<file path="src/rtl/lsu_pkg.sv">
// Shared types and helpers for the load/store sequencer: FSM states, func3
// encodings, fault cause codes and store lane helpers.
package lsu_pkg;

  typedef enum logic [2:0] {
    ST_IDLE  = 3'd0,
    ST_REQ   = 3'd1,
    ST_RESP  = 3'd2,
    ST_DONE  = 3'd3,
    ST_FAULT = 3'd4
  } lsu_state_e;

  localparam logic [2:0] F3_LB  = 3'b000;
  localparam logic [2:0] F3_LH  = 3'b001;
  localparam logic [2:0] F3_LW  = 3'b010;
  localparam logic [2:0] F3_LBU = 3'b100;
  localparam logic [2:0] F3_LHU = 3'b101;
  localparam logic [2:0] F3_SB  = 3'b000;
  localparam logic [2:0] F3_SH  = 3'b001;
  localparam logic [2:0] F3_SW  = 3'b010;

  localparam logic [1:0] CAUSE_NONE     = 2'd0;
  localparam logic [1:0] CAUSE_MISALIGN = 2'd1;
  localparam logic [1:0] CAUSE_ILLEGAL  = 2'd2;
  localparam logic [1:0] CAUSE_TIMEOUT  = 2'd3;

  localparam int unsigned LSU_TIMEOUT_DEFAULT = 255;

  function automatic logic load_func3_ok(input logic [2:0] f3);
    return f3 inside {F3_LB, F3_LH, F3_LW, F3_LBU, F3_LHU};
  endfunction

  function automatic logic store_func3_ok(input logic [2:0] f3);
    return f3 inside {F3_SB, F3_SH, F3_SW};
  endfunction

  // size is func3[1:0]: 00 byte, 01 half, 10 word
  function automatic logic is_misaligned(input logic [1:0] size, input logic [1:0] off);
    case (size)
      2'b01:   return off[0];
      2'b10:   return off != 2'b00;
      default: return 1'b0;
    endcase
  endfunction

  function automatic logic [3:0] store_be(input logic [1:0] size, input logic [1:0] off);
    case (size)
      2'b00:   return 4'b0001 << off;
      2'b01:   return 4'b0011 << off;
      default: return 4'b1111;
    endcase
  endfunction

  function automatic logic [31:0] store_lanes(input logic [1:0] size, input logic [31:0] data);
    case (size)
      2'b00:   return {4{data[7:0]}};
      2'b01:   return {2{data[15:0]}};
      default: return data;
    endcase
  endfunction

endpackage

</file>
<file path="src/rtl/lsu_load_align.sv">
// Combinational read-lane select and sign/zero extension for loads.
module lsu_load_align
  import lsu_pkg::*;
(
  input  logic [31:0] rdata,
  input  logic [2:0]  func3,
  input  logic [1:0]  offset,
  output logic [31:0] data
);

  logic [7:0]  lane_b;
  logic [15:0] lane_h;

  always_comb begin
    case (offset)
      2'd0:    lane_b = rdata[7:0];
      2'd1:    lane_b = rdata[15:8];
      2'd2:    lane_b = rdata[23:16];
      default: lane_b = rdata[31:24];
    endcase
    lane_h = offset[1] ? rdata[31:16] : rdata[15:0];

    case (func3)
      F3_LB:   data = {{24{lane_b[7]}}, lane_b};
      F3_LBU:  data = {24'd0, lane_b};
      F3_LH:   data = {{16{lane_h[15]}}, lane_h};
      F3_LHU:  data = {16'd0, lane_h};
      default: data = rdata;
    endcase
  end

endmodule

</file>
<file path="src/rtl/load_store_sequencer.sv">
// Stalls the core around one request/grant data-memory transaction per
// load/store, aligning read data and reporting misalign/illegal/timeout faults.
//
// state    | meaning
// IDLE     | waiting for a load/store; checks it and latches bus fields
// REQ      | bus_req held with constant address/data until bus_gnt
// RESP     | waiting for bus_rvalid (read data or write ack)
// DONE     | access retired; load_valid pulses for loads
// FAULT    | instruction retired without effect; fault pulses with cause
module load_store_sequencer
  import lsu_pkg::*;
#(
  parameter int unsigned TIMEOUT = LSU_TIMEOUT_DEFAULT
) (
  input  logic        clk,
  input  logic        resetn,
  input  logic        mem_read_en,
  input  logic        data_mem_write,
  input  logic [2:0]  func3,
  input  logic [31:0] address,
  input  logic [31:0] store_data,
  output logic        stall,
  output logic [31:0] load_data,
  output logic        load_valid,
  output logic        fault,
  output logic [1:0]  fault_cause,
  output logic        bus_req,
  output logic        bus_we,
  output logic [31:0] bus_addr,
  output logic [31:0] bus_wdata,
  output logic [3:0]  bus_be,
  input  logic        bus_gnt,
  input  logic        bus_rvalid,
  input  logic [31:0] bus_rdata
);

  localparam logic [7:0] TIMEOUT_TC = TIMEOUT[7:0];

  lsu_state_e  state;
  logic [7:0]  tmo_cnt;
  logic [7:0]  tmo_next;
  logic        tmo_hit;
  logic        op_valid;
  logic        op_illegal;
  logic        op_misaligned;
  logic [2:0]  func3_q;
  logic [1:0]  offset_q;
  logic        we_q;
  logic [31:0] aligned_data;

  assign op_valid      = mem_read_en | data_mem_write;
  assign op_misaligned = is_misaligned(func3[1:0], address[1:0]);
  assign tmo_next      = tmo_cnt + 8'd1;
  assign tmo_hit       = (tmo_next == TIMEOUT_TC);

  always_comb begin
    op_illegal = 1'b0;
    if (mem_read_en && data_mem_write) op_illegal = 1'b1;
    else if (data_mem_write)           op_illegal = !store_func3_ok(func3);
    else if (mem_read_en)              op_illegal = !load_func3_ok(func3);
  end

  // Gated by resetn so the core is released the instant reset asserts.
  assign stall = resetn & ((state == ST_REQ) || (state == ST_RESP) ||
                           ((state == ST_IDLE) && op_valid));

  // Aligns the word as it is captured so load_data holds until the next load.
  lsu_load_align u_load_align (
    .rdata  (bus_rdata),
    .func3  (func3_q),
    .offset (offset_q),
    .data   (aligned_data)
  );

  always_ff @(posedge clk or negedge resetn) begin
    if (!resetn) begin
      state       <= ST_IDLE;
      tmo_cnt     <= '0;
      func3_q     <= '0;
      offset_q    <= '0;
      we_q        <= 1'b0;
      load_data   <= '0;
      load_valid  <= 1'b0;
      fault       <= 1'b0;
      fault_cause <= CAUSE_NONE;
      bus_req     <= 1'b0;
      bus_we      <= 1'b0;
      bus_addr    <= '0;
      bus_wdata   <= '0;
      bus_be      <= '0;
    end else begin
      load_valid  <= 1'b0;
      fault       <= 1'b0;
      fault_cause <= CAUSE_NONE;
      case (state)
        ST_IDLE: begin
          tmo_cnt <= '0;
          if (op_valid) begin
            if (op_illegal) begin
              state       <= ST_FAULT;
              fault       <= 1'b1;
              fault_cause <= CAUSE_ILLEGAL;
            end else if (op_misaligned) begin
              state       <= ST_FAULT;
              fault       <= 1'b1;
              fault_cause <= CAUSE_MISALIGN;
            end else begin
              state     <= ST_REQ;
              func3_q   <= func3;
              offset_q  <= address[1:0];
              we_q      <= data_mem_write;
              bus_req   <= 1'b1;
              bus_we    <= data_mem_write;
              bus_addr  <= {address[31:2], 2'b00};
              bus_be    <= data_mem_write ? store_be(func3[1:0], address[1:0]) : 4'b1111;
              bus_wdata <= data_mem_write ? store_lanes(func3[1:0], store_data) : '0;
            end
          end
        end
        ST_REQ: begin
          tmo_cnt <= tmo_next;
          // Terminal count wins over a same-cycle grant: no budget left for RESP.
          if (tmo_hit || bus_gnt) begin
            bus_req   <= 1'b0;
            bus_we    <= 1'b0;
            bus_addr  <= '0;
            bus_wdata <= '0;
            bus_be    <= '0;
            if (tmo_hit) begin
              state       <= ST_FAULT;
              fault       <= 1'b1;
              fault_cause <= CAUSE_TIMEOUT;
            end else begin
              state <= ST_RESP;
            end
          end
        end
        ST_RESP: begin
          tmo_cnt <= tmo_next;
          if (bus_rvalid) begin
            state <= ST_DONE;
            if (!we_q) begin
              load_valid <= 1'b1;
              load_data  <= aligned_data;
            end
          end else if (tmo_hit) begin
            state       <= ST_FAULT;
            fault       <= 1'b1;
            fault_cause <= CAUSE_TIMEOUT;
          end
        end
        ST_DONE:  state <= ST_IDLE;
        ST_FAULT: state <= ST_IDLE;
        default:  state <= ST_IDLE;
      endcase
    end
  end

endmodule

</file>
<file path="config.mk">
export PLATFORM = ihp-sg13g2
export DESIGN_NAME = load_store_sequencer
export DESIGN_NICKNAME = d
export VERILOG_FILES = /design/src/rtl/lsu_pkg.sv /design/src/rtl/lsu_load_align.sv /design/src/rtl/load_store_sequencer.sv
export SDC_FILE = /design/constraint.sdc
export NUM_CORES = 1
export LEC_CHECK = 0
export ABC_AREA = 1
export BUFFER_PORTS_ARGS = -buffer_cell sg13g2_buf_4
export CAP_MARGIN = 20
export CORE_MARGIN = 18
export CORE_UTILIZATION = 45
export DETAILED_ROUTE_END_ITERATION = 8
export PLACE_DENSITY_LB_ADDON = 0.15
export SYNTH_ARGS = -nofsm -noshare
export SYNTH_HDL_FRONTEND = slang
export SYNTH_HIERARCHICAL = 1
export SYNTH_SLANG_ARGS = --single-unit
export TNS_END_PERCENT = 1
</file>
<file path="constraint.sdc">
create_clock -name clk -period 3.6 [get_ports clk]
set_input_delay 0.54 -clock clk [delete_from_list [all_inputs] [get_ports clk]]
set_output_delay 0.54 -clock clk [all_outputs]
set_load 0.02 [all_outputs]
</file>
==> results.json, run 1 <==
{
  "worstSetupPathType": "reg -> out",
  "gp_congestion": 0.614,
  "dr_total_vias": 5685,
  "clk_pin_slew_ns": 0.02,
  "cts_tree": "built",
  "vias_per_cell": 5.61,
  "drtIter0Drc": 317,
  "vdd_drop_max_v": 0.0105,
  "metal3_wirelength_microns": 12100,
  "rsz0062_at_grt": "false",
  "synth_area_per_cell_sq_um": 15.8,
  "fill_cells": 1287,
  "cap_violations": 0,
  "wl_metal2_microns": 14500,
  "end_kind": "output pin",
  "cts_setup_buffers": 0,
  "ctsHoldBuffers": 0,
  "cts_made_buffers": 49,
  "htree_levels": 5,
  "ant_nets": 0,
  "fmax_mhz": 526,
  "rows": 41,
  "grt_max_degree": 17,
  "drt_first_pass_iters": 4,
  "setup_viol": 0,
  "hold_viol": 0,
  "fin_nets": 1114,
  "die-area_sq_um": 38100,
  "fin_worst_skew_ns": 0.00607,
  "slew_headroom_pct": 81.8,
  "cts_max_path_buffers": 3,
  "p_leak_nw": 678,
  "worstPathRequired_ns": 3.06,
  "finalWorstSetupSlack_ns": 1.70,
  "syn_inst": 722,
  "clock-sinks": 121,
  "syn-cell-area_sq_um": 11400,
  "dp_slack_ns": 1.42,
  "layout_commonest_cell": "nand2_1",
  "portBuffers": 209,
  "diodes": 0,
  "regArea_sq_um": 5930,
  "area_delta_synth_final_pct": 39.1,
  "num_io_pins": 212,
  "grt_pass1_wl_microns": 42100,
  "cp.arrival_ns": 1.36,
  "hp-class": "reg -> reg",
  "wl_metal4_microns": 776,
  "core_sq_um": 24600,
  "crit_path_max_fanout": 5,
  "ys_warn_count": 4,
  "yosys_register_bits": 121,
  "dpl.hpwl_microns": 22400,
  "cts_resized": 0,
  "grt_pass1_vias": 5992,
  "track_usage_pct": 9.64,
  "tapCellCount": 0,
  "critPathLaunchType": "flop",
  "status": "complete, but fails checks",
  "die_x_microns": 195,
  "drc": 0,
  "fin_crit_sh_pct": 52.8,
  "drv_fanout": 1,
  "fin_crit_ns": 1.90,
  "tightestPinTransition_ns": 0.455,
  "final_cell_mix": "nand2_1, buf_4, dfrbpq_1",
  "drive_gt1_share_pct": 30.4,
  "violations": "max-fanout violations",
  "wl_per_cell_microns": 27.0,
  "cts-root-buf": "buf_8",
  "grt_overflow": 0,
  "start_util_pct": 46.3,
  "antenna_found_initial": 0,
  "slew_violations": 0,
  "multi_input_area_sq_um": 4600,
  "fp.dieH_microns": 195,
  "timing.setup.tns_ns": 0,
  "wirelength_microns": 27400,
  "worstSkewPairLatency_ns": 0.37,
  "ys_seq_area_share_pct": 52.0,
  "synth_cell_type_count": 31,
  "power_density_nw_per_um2": 417
}
[final timing paths]
check	from	to	slack [ns]	depth (start not counted)
worst max-delay path	state[1]$_DFFE_PN0P_	stall	1.70	8
worst min-delay path	bus_addr[24]$_DFFE_PN0P_	bus_addr[24]$_DFFE_PN0P_	0.29	2
worst max register to register	tmo_cnt[1]$_DFFE_PN0P_	bus_addr[2]$_DFFE_PN0P_	1.70	12
worst min register to register	bus_addr[24]$_DFFE_PN0P_	bus_addr[24]$_DFFE_PN0P_	0.29	2
max in group asynchronous	resetn	fault$_DFF_PN0_	2.09	6
min in group asynchronous	resetn	bus_addr[20]$_DFFE_PN0P_	0.40	1
[layer usage]
metal | part of all wire (%) | GRT usage, %
Metal2 | 53 | 24.5
Metal3 | 44 | 15.0
Metal4 | 2.8 | 0.254
Metal5 | 0.062 | 0
[registers in the layout, summed over array words and instances (netlist names)]
| name | cells |
|---|---|
| bus_addr | 30 |
| bus_be | 4 |
| bus_req | 1 |
| bus_wdata | 32 |
| bus_we | 1 |
| fault | 1 |
| fault_cause | 2 |
| func3_q | 3 |
| load_data | 32 |
| load_valid | 1 |
| offset_q | 2 |
| state | 3 |
| tmo_cnt | 8 |
| we_q | 1 |
[Yosys cell counts (all sizes together)]
cell / instances / area share [%]
nand2: 304 / 21
dfrbpq: 121 / 52
inv: 47 / 2.3
o21ai: 46 / 3.7
nand3: 42 / 3.3
buf: 39 / 5.3
mux2: 33 / 5.2
nor2: 22 / 1.5
nand2b: 17 / 1.4
a22oi: 13 / 1.2
a21oi: 9 / 0.72
nor2b: 8 / 0.64
nor3: 8 / 0.70
a21o: 3 / 0.33
and3: 2 / 0.22
nand3b: 2 / 0.22
a221oi: 1 / 0.13
and2: 1 / 0.080
nand4: 1 / 0.095
nor4: 1 / 0.095
tielo: 1 / 0.064
xor2: 1 / 0.13
[cells by family (layout without fill, tap and decap cells)]
group | count (synthesis) | in the layout | share of synthesized area [%]
mux | 33 | 33 | 5.25
compound gates | 72 | 72 | 6.07
simple gates | 408 | 408 | 28.9
flops | 121 | 121 | 52.0
other cells | 1 | 2 | 0.0636
xor+xnor | 1 | 1 | 0.127
buf+inv | 86 | 377 | 7.59
[report_power, final]
| group | switching [W] | internal, W |
|---|---|---|
| logic | 0.00107 | 0.000900 |
| registers | 0.000230 | 0.00258 |
| clock network | 0.000517 | 0.00132 |
[per-stage QoR]
step	instances	hold WS [ns]	instance area (sq um)	util (%)	total power, W
2_1_floorplan	723	0.268	11400	-	0.00396
3_3_place_gp	958	0.280	14300	58.2	0.00477
3_5_place_dp	958	0.281	14300	58.2	0.00481
4_1_cts	1014	0.289	15900	64.4	0.00667
5_1_grt	1014	0.300	15900	64.4	0.00694
6_report	1014	0.287	15900	64.4	0.00661
[critical path, stage by stage, from the launching register on]
cell and delay (ns):
dfrbpq_1 0.18, inv_1 0.06, nand3b_1 0.16, inv_1 0.12, nor2_1 0.11, inv_1 0.11, nor2_1 0.05, nor2b_1 0.09
buf_4 0.13
[final cells by class]
type / count / area share, %
tie: 2 / 0.0915
inverter: 47 / 1.67
clock inverter: 7 / 0.240
multi-input combinational: 514 / 29.0
sequential: 121 / 37.4
clock buffer: 49 / 9.48
timing repair buffer: 274 / 22.1
Power figures use the tool's default switching activity.
==> inputs of run 2 (changes only) <==
--- a/config.mk
+++ b/config.mk
@@ -5,7 +5,7 @@
 export SDC_FILE = /design/constraint.sdc
 export NUM_CORES = 1
 export LEC_CHECK = 0
-export ABC_AREA = 1
+export ABC_AREA = 0
 export BUFFER_PORTS_ARGS = -buffer_cell sg13g2_buf_4
 export CAP_MARGIN = 20
 export CORE_MARGIN = 18
==> constraint.sdc (replaced) <==
create_clock -name clk -period 1.7 [get_ports clk]
set_input_delay 0.255 -clock clk [delete_from_list [all_inputs] [get_ports clk]]
set_output_delay 0.255 -clock clk [all_outputs]
set_load 0.02 [all_outputs]
==> run 2 against run 1 <==
Against the previous run:
- the flow still finishes with violations (max-fanout violations)
- core utilization shrank 0.96 points
- worst hold slack worse by 0.18 ns
- non-clock buffer count rose by 21
- clock power rose by 110%
- setup slack worse by 1.5 ns
- cell area grew 2.1%
- critical path depth down 3
- sequential cell count is the same
- first-iteration DRC count decreased by 16%
- critical path type unchanged
- largest power group unchanged
==> results.json, run 2 <==
{
  "cts_tree": "built",
  "ctsHoldBuffers": 0,
  "wirelength_microns": 27700,
  "start_util_pct": 45.9,
  "core_sq_um": 25500,
  "track_usage_pct": 9.47,
  "grt_pass1_vias": 6014,
  "worstSkewPairLatency_ns": 0.37,
  "final_cell_mix": "buf_4, dfrbpq_1, buf_1",
  "die_x_microns": 197,
  "cap_violations": 0,
  "syn-cell-area_sq_um": 11700,
  "synth_cell_type_count": 36,
  "wl_per_cell_microns": 29.2,
  "p_leak_nw": 720,
  "fin_nets": 1048,
  "dr_total_vias": 5645,
  "diodes": 0,
  "grt_pass1_wl_microns": 42100,
  "fin_total_pwr_w": 0.0147,
  "drc": 0,
  "r2r_setup_slack_ns": 0.17,
  "cts_made_buffers": 49,
  "portBuffers": 209,
  "syn_inst": 644,
  "r2r_cells": 7,
  "wl_metal4_microns": 624,
  "synth.most_common_cell": "dfrbpq_1",
  "grt_overflow": 0,
  "htree_levels": 5,
  "grt_max_degree": 17,
  "vdd_drop_max_v": 0.0124,
  "clock-sinks": 121,
  "routed.top_layer": "Metal4",
  "timing.setup.tns_ns": 0,
  "fin_worst_skew_ns": 0.00888,
  "synthFlopType": "dfrbpq_1",
  "dpl.hpwl_microns": 22800,
  "tightestPinTransition_ns": 0.302,
  "vias_per_cell": 5.95,
  "rsz0062_at_grt": "false",
  "critPathLaunch": "state[1]$_DFFE_PN0P_",
  "cts_setup_buffers": 0,
  "synth_top_area_cell": "dfrbpq_1",
  "drive_gt1_share_pct": 29.0,
  "timing.critical_path.to": "stall",
  "fp.dieH_microns": 197,
  "power_density_nw_per_um2": 904,
  "status": "complete, but fails checks",
  "worstPathRequired_ns": 1.44,
  "clk_pin_slew_ns": 0.02,
  "cts-root-buf": "buf_8",
  "area_delta_synth_final_pct": 38.3,
  "hold_viol": 0,
  "die-area_sq_um": 38900,
  "slew_headroom_pct": 88.0,
  "antenna_found_initial": 0,
  "drt_first_pass_iters": 4,
  "synthTopCellsByArea": "dfrbpq_1, a21o_1, mux2_1, o21ai_1, and2_1",
  "tapCellCount": 0,
  "ys_seq_area_share_pct": 50.6,
  "layout_commonest_cell": "buf_4",
  "worst_r2r_startpoint": "tmo_cnt[4]$_DFFE_PN0P_",
  "gp_congestion": 0.594,
  "wl_metal2_microns": 14000,
  "end_kind": "output pin",
  "drtIter0Drc": 267,
  "top_regs": "bus_wdata x32, load_data x32, bus_addr x30",
  "yosys_register_bits": 121,
  "synth_area_per_cell_sq_um": 18.2,
  "cts_resized": 0,
  "fin_crit_sh_pct": 90.4,
  "rows": 42,
  "crit_path_max_fanout": 7,
  "critPathLaunchType": "flop",
  "fin_crit_ns": 1.54,
  "cts_max_path_buffers": 3,
  "regToRegEndpoint": "bus_wdata[7]$_DFFE_PN0P_",
  "synth_top_area_share_pct": 50.6,
  "slew_violations": 0,
  "metal3_wirelength_microns": 13100,
  "worstSetupPathType": "reg -> out",
  "synth_common_cells": "dfrbpq_1, a21o_1, mux2_1, o21ai_1, nor2_1",
  "num_io_pins": 212,
  "drv_fanout": 1,
  "hp-class": "in -> reg",
  "ys_warn_count": 4,
  "violations": "max-fanout violations",
  "fmax_mhz": 651,
  "setup_viol": 0,
  "ant_nets": 0,
  "cp.arrival_ns": 1.28
}
==> run 2: cell count changes after synthesis, sizes merged, moves of 9 or more <==
| cell | change |
|---|---|
| nor2b | +14 |
| nor2 | +27 |
| nand2 | -265 |
| inv | -33 |
| a22oi | +10 |
| buf | +9 |
| a21oi | +24 |
| or2 | +10 |
| nand3 | -31 |
| mux2 | +20 |
| a21o | +76 |
| and2 | +42 |
==> run 2: final cells by class <==
type / instances / area (sq um)
tie cells: 2 / 14.5
multi-input cells: 460 / 4950
clock inverters: 7 / 38.1
repair buffers: 295 / 3680
inverters: 14 / 88.9
fillers: 1304 / 9330
flip-flops and latches: 121 / 5930
clock buffers: 49 / 1500
==> run 2: how the worst min path moves through the flow <==
| stage | from | end | depth (start not counted) |
|---|---|---|---|
| 2_1_floorplan | tmo_cnt[5]$_DFFE_PN0P_ | tmo_cnt[5]$_DFFE_PN0P_ | 2 |
| 3_3_place_gp | tmo_cnt[5]$_DFFE_PN0P_ | tmo_cnt[5]$_DFFE_PN0P_ | 2 |
| 3_5_place_dp | tmo_cnt[5]$_DFFE_PN0P_ | tmo_cnt[5]$_DFFE_PN0P_ | 2 |
| 4_1_cts | func3[2] | func3_q[2]$_DFFE_PN0P_ | 2 |
| 5_1_grt | address[26] | bus_addr[26]$_DFFE_PN0P_ | 3 |
| 6_report | func3[2] | func3_q[2]$_DFFE_PN0P_ | 2 |
==> run 2: critical path, cell delays in order (launching register included) <==
cell and delay [ns]:
dfrbpq_1 0.25, buf_1 0.15, buf_1 0.18, nor2_1 0.09, a21oi_1 0.12, buf_4 0.13
==> run 2: per-layer routing <==
layer   vias to the layer above  GRT usage, %
Metal5                        -             0
Metal4                        0         0.206
Metal3                      121          15.7
Metal2                     2588          22.8
Metal1                     2936             -
==> run 2: logic make-up (layout without fill, tap and decap cells) <==
kind of cell / after synthesis / in the layout / synth area share [%]
compound gates: 190 / 190 / 17.7
other cells: 1 / 2 / 0.0620
buf+inv: 62 / 365 / 7.07
flops: 121 / 121 / 50.6
simple gates: 217 / 217 / 16.4
mux: 53 / 53 / 8.21
==> run 2: power by group <==
part | internal (W) | switching, W
sequential | 0.00560 | 0.000527
combinational | 0.00235 | 0.00229
clock | 0.00279 | 0.00109
==> run 2: through the flow <==
step	hold slack, ns	instances	instance area [sq um]	worst slack (ns)	utilization (%)
after floorplan	0.267	645	11700	0.359	-
after global placement	0.281	892	14700	0.183	57.4
after detailed placement	0.295	892	14700	0.117	57.4
after CTS	0.0898	948	16200	0.128	63.5
after global routing	0.0796	948	16200	0.0164	63.5
final	0.105	948	16200	0.164	63.5
==> inputs of run 3 (changes only) <==
--- a/config.mk
+++ b/config.mk
@@ -12,6 +12,7 @@
 export CORE_UTILIZATION = 45
 export DETAILED_ROUTE_END_ITERATION = 8
 export PLACE_DENSITY_LB_ADDON = 0.15
+export RECOVER_POWER = 100
 export SYNTH_ARGS = -nofsm -noshare
 export SYNTH_HDL_FRONTEND = slang
 export SYNTH_HIERARCHICAL = 1
==> run 3 against run 2 <==
Against the previous run:
- the flow still finishes with violations (max-fanout violations)
- maximum frequency decreased by 0.11%
- routed wire length increased by 0.21%
- first-iteration DRC count decreased by 0.75%
- die area unchanged
- global-route usage unchanged
- sequential share of layout area increased by 1.9 points
- sequential cell count unchanged
- critical path type unchanged
- critical endpoint unchanged
==> results.json, run 3 (synthesized netlist as in run 2, its figures left out) <==
{
  "cap_violations": 0,
  "clk_pin_slew_ns": 0.02,
  "cpMaxStageDelayCell": "dfrbpq_1",
  "fill_cells": 1369,
  "violations": "max-fanout violations",
  "cts_setup_buffers": 0,
  "critPathLaunchType": "flop",
  "cpPeakStageDelay_ns": 0.25,
  "holdPathEnd": "func3_q[2]$_DFFE_PN0P_",
  "wirelength_microns": 27800,
  "gp_congestion": 0.594,
  "drv_fanout": 1,
  "fin_nets": 1048,
  "r2r_cells": 7,
  "wl_per_cell_microns": 29.3,
  "setup_viol": 0,
  "final_cell_mix": "buf_1, dfrbpq_1, buf_4",
  "fin_crit_ns": 1.54,
  "wl_metal2_microns": 13900,
  "dr_total_vias": 5649,
  "path_buf_inv": 3,
  "min_from": "func3[2]",
  "worstSetupPathType": "reg -> out",
  "cts_made_buffers": 49,
  "cp_top_family": "buffers and inverters",
  "cts-root-buf": "buf_8",
  "rsz0062_at_grt": "false",
  "grt_max_degree": 17,
  "fin_area_sq_um": 15400,
  "crit_chain": "buf_1, buf_1, nor2_1, a21oi_1, buf_4",
  "drc": 0,
  "ctsHoldBuffers": 0,
  "worstPathRequired_ns": 1.44,
  "wl_metal4_microns": 766,
  "die_x_microns": 197,
  "cts_resized": 0,
  "p_leak_nw": 743,
  "hold_depth": 2,
  "fin_worst_skew_ns": 0.00874,
  "cp.arrival_ns": 1.28,
  "fp.dieH_microns": 197,
  "cts_tree": "built",
  "dpl.hpwl_microns": 22800,
  "power_density_nw_per_um2": 902,
  "worst_r2r_startpoint": "tmo_cnt[4]$_DFFE_PN0P_",
  "layout_commonest_cell": "buf_1",
  "htree_levels": 5,
  "num_io_pins": 212,
  "vias_per_cell": 5.96,
  "regToRegEndpoint": "bus_wdata[7]$_DFFE_PN0P_",
  "ant_nets": 0,
  "drtIter0Drc": 265,
  "placed_area_sq_um": 14700,
  "crit_path_max_fanout": 7,
  "tightestPinTransition_ns": 0.295,
  "portBuffers": 209,
  "fin_crit_sh_pct": 90.5,
  "timing.setup.tns_ns": 0,
  "clock-sinks": 121,
  "tapCellCount": 0,
  "r2r_setup_slack_ns": 0.17,
  "grt_pass1_vias": 6014,
  "start_util_pct": 45.9,
  "antenna_found_initial": 0,
  "end_kind": "output pin",
  "cp_common_cell": "buf_1",
  "die-area_sq_um": 38900,
  "metal3_wirelength_microns": 13100,
  "track_usage_pct": 9.47,
  "grt_overflow": 0,
  "worstSkewPairLatency_ns": 0.37,
  "slew_headroom_pct": 88.2,
  "drive_gt1_share_pct": 17.4,
  "diodes": 0,
  "hold_viol": 0,
  "top_regs": "bus_wdata x32, load_data x32, bus_addr x30",
  "fin_total_pwr_w": 0.0139,
  "cts_max_path_buffers": 3,
  "area_delta_synth_final_pct": 31.6,
  "slew_violations": 0,
  "hp-class": "in -> reg",
  "status": "complete, but fails checks",
  "drt_first_pass_iters": 5,
  "rows": 42,
  "fmax_mhz": 650,
  "grt_pass1_wl_microns": 42100,
  "vdd_drop_max_v": 0.0132,
  "core_sq_um": 25500
}
## run 3: cell types whose count changed in the layout (fill, tap and decap cells not counted)
| cell | delta |
|---|---|
| buf_2 | -2 |
| nor2_2 | -1 |
| nor2_1 | +1 |
| buf_1 | +108 |
| buf_4 | -105 |
| nor2b_1 | +1 |
| buf_8 | -1 |
| nor2b_2 | -1 |
## run 3: area by class of cell
| class | count | area [sq um] | share of cell area (%) |
|---|---|---|---|
| clock buffer | 49 | 1500 | 9.76 |
| multi-input combinational | 460 | 4940 | 32.1 |
| timing repair buffer | 295 | 2900 | 18.8 |
| clock inverter | 7 | 38.1 | 0.247 |
| sequential | 121 | 5930 | 38.5 |
| inverter | 14 | 88.9 | 0.577 |
| tie | 2 | 14.5 | 0.0942 |
## run 3: stage by stage
stage               std cells  setup WS, ns  hold slack [ns]  utilization (%)
floorplan                 645         0.359            0.267                -
global placement          892         0.183            0.281             57.4
detailed placement        892         0.117            0.295             57.4
CTS                       948         0.128           0.0898             63.5
global route              948        0.0153           0.0796             60.4
finish                    948         0.162            0.105             60.4
## run 3: report_power, final
group | internal (W) | switching [W] | total (W)
Combinational | 0.00167 | 0.00228 | 0.00395
Sequential | 0.00560 | 0.000464 | 0.00606
Clock | 0.00279 | 0.00109 | 0.00389
Total | 0.0101 | 0.00384 | 0.0139
## run 3: worst max path at each step
stage	start	endpoint	slack (ns)	cells past startpoint
floorplan	address[0]	bus_wdata[31]$_DFFE_PN0P_	0.36	10
global placement	func3[2]	bus_addr[4]$_DFFE_PN0P_	0.18	9
detailed placement	func3[2]	bus_addr[5]$_DFFE_PN0P_	0.12	9
CTS	state[1]$_DFFE_PN0P_	stall	0.13	5
global route	state[1]$_DFFE_PN0P_	stall	0.02	5
finish	state[1]$_DFFE_PN0P_	stall	0.16	5
## run 3: per-layer routing
layer	vias to the layer above	track usage, %	part of all wire, %
Metal5	-	0	0
Metal4	0	0.206	2.8
Metal3	128	15.7	47
Metal2	2582	22.8	50
Metal1	2939	-	-
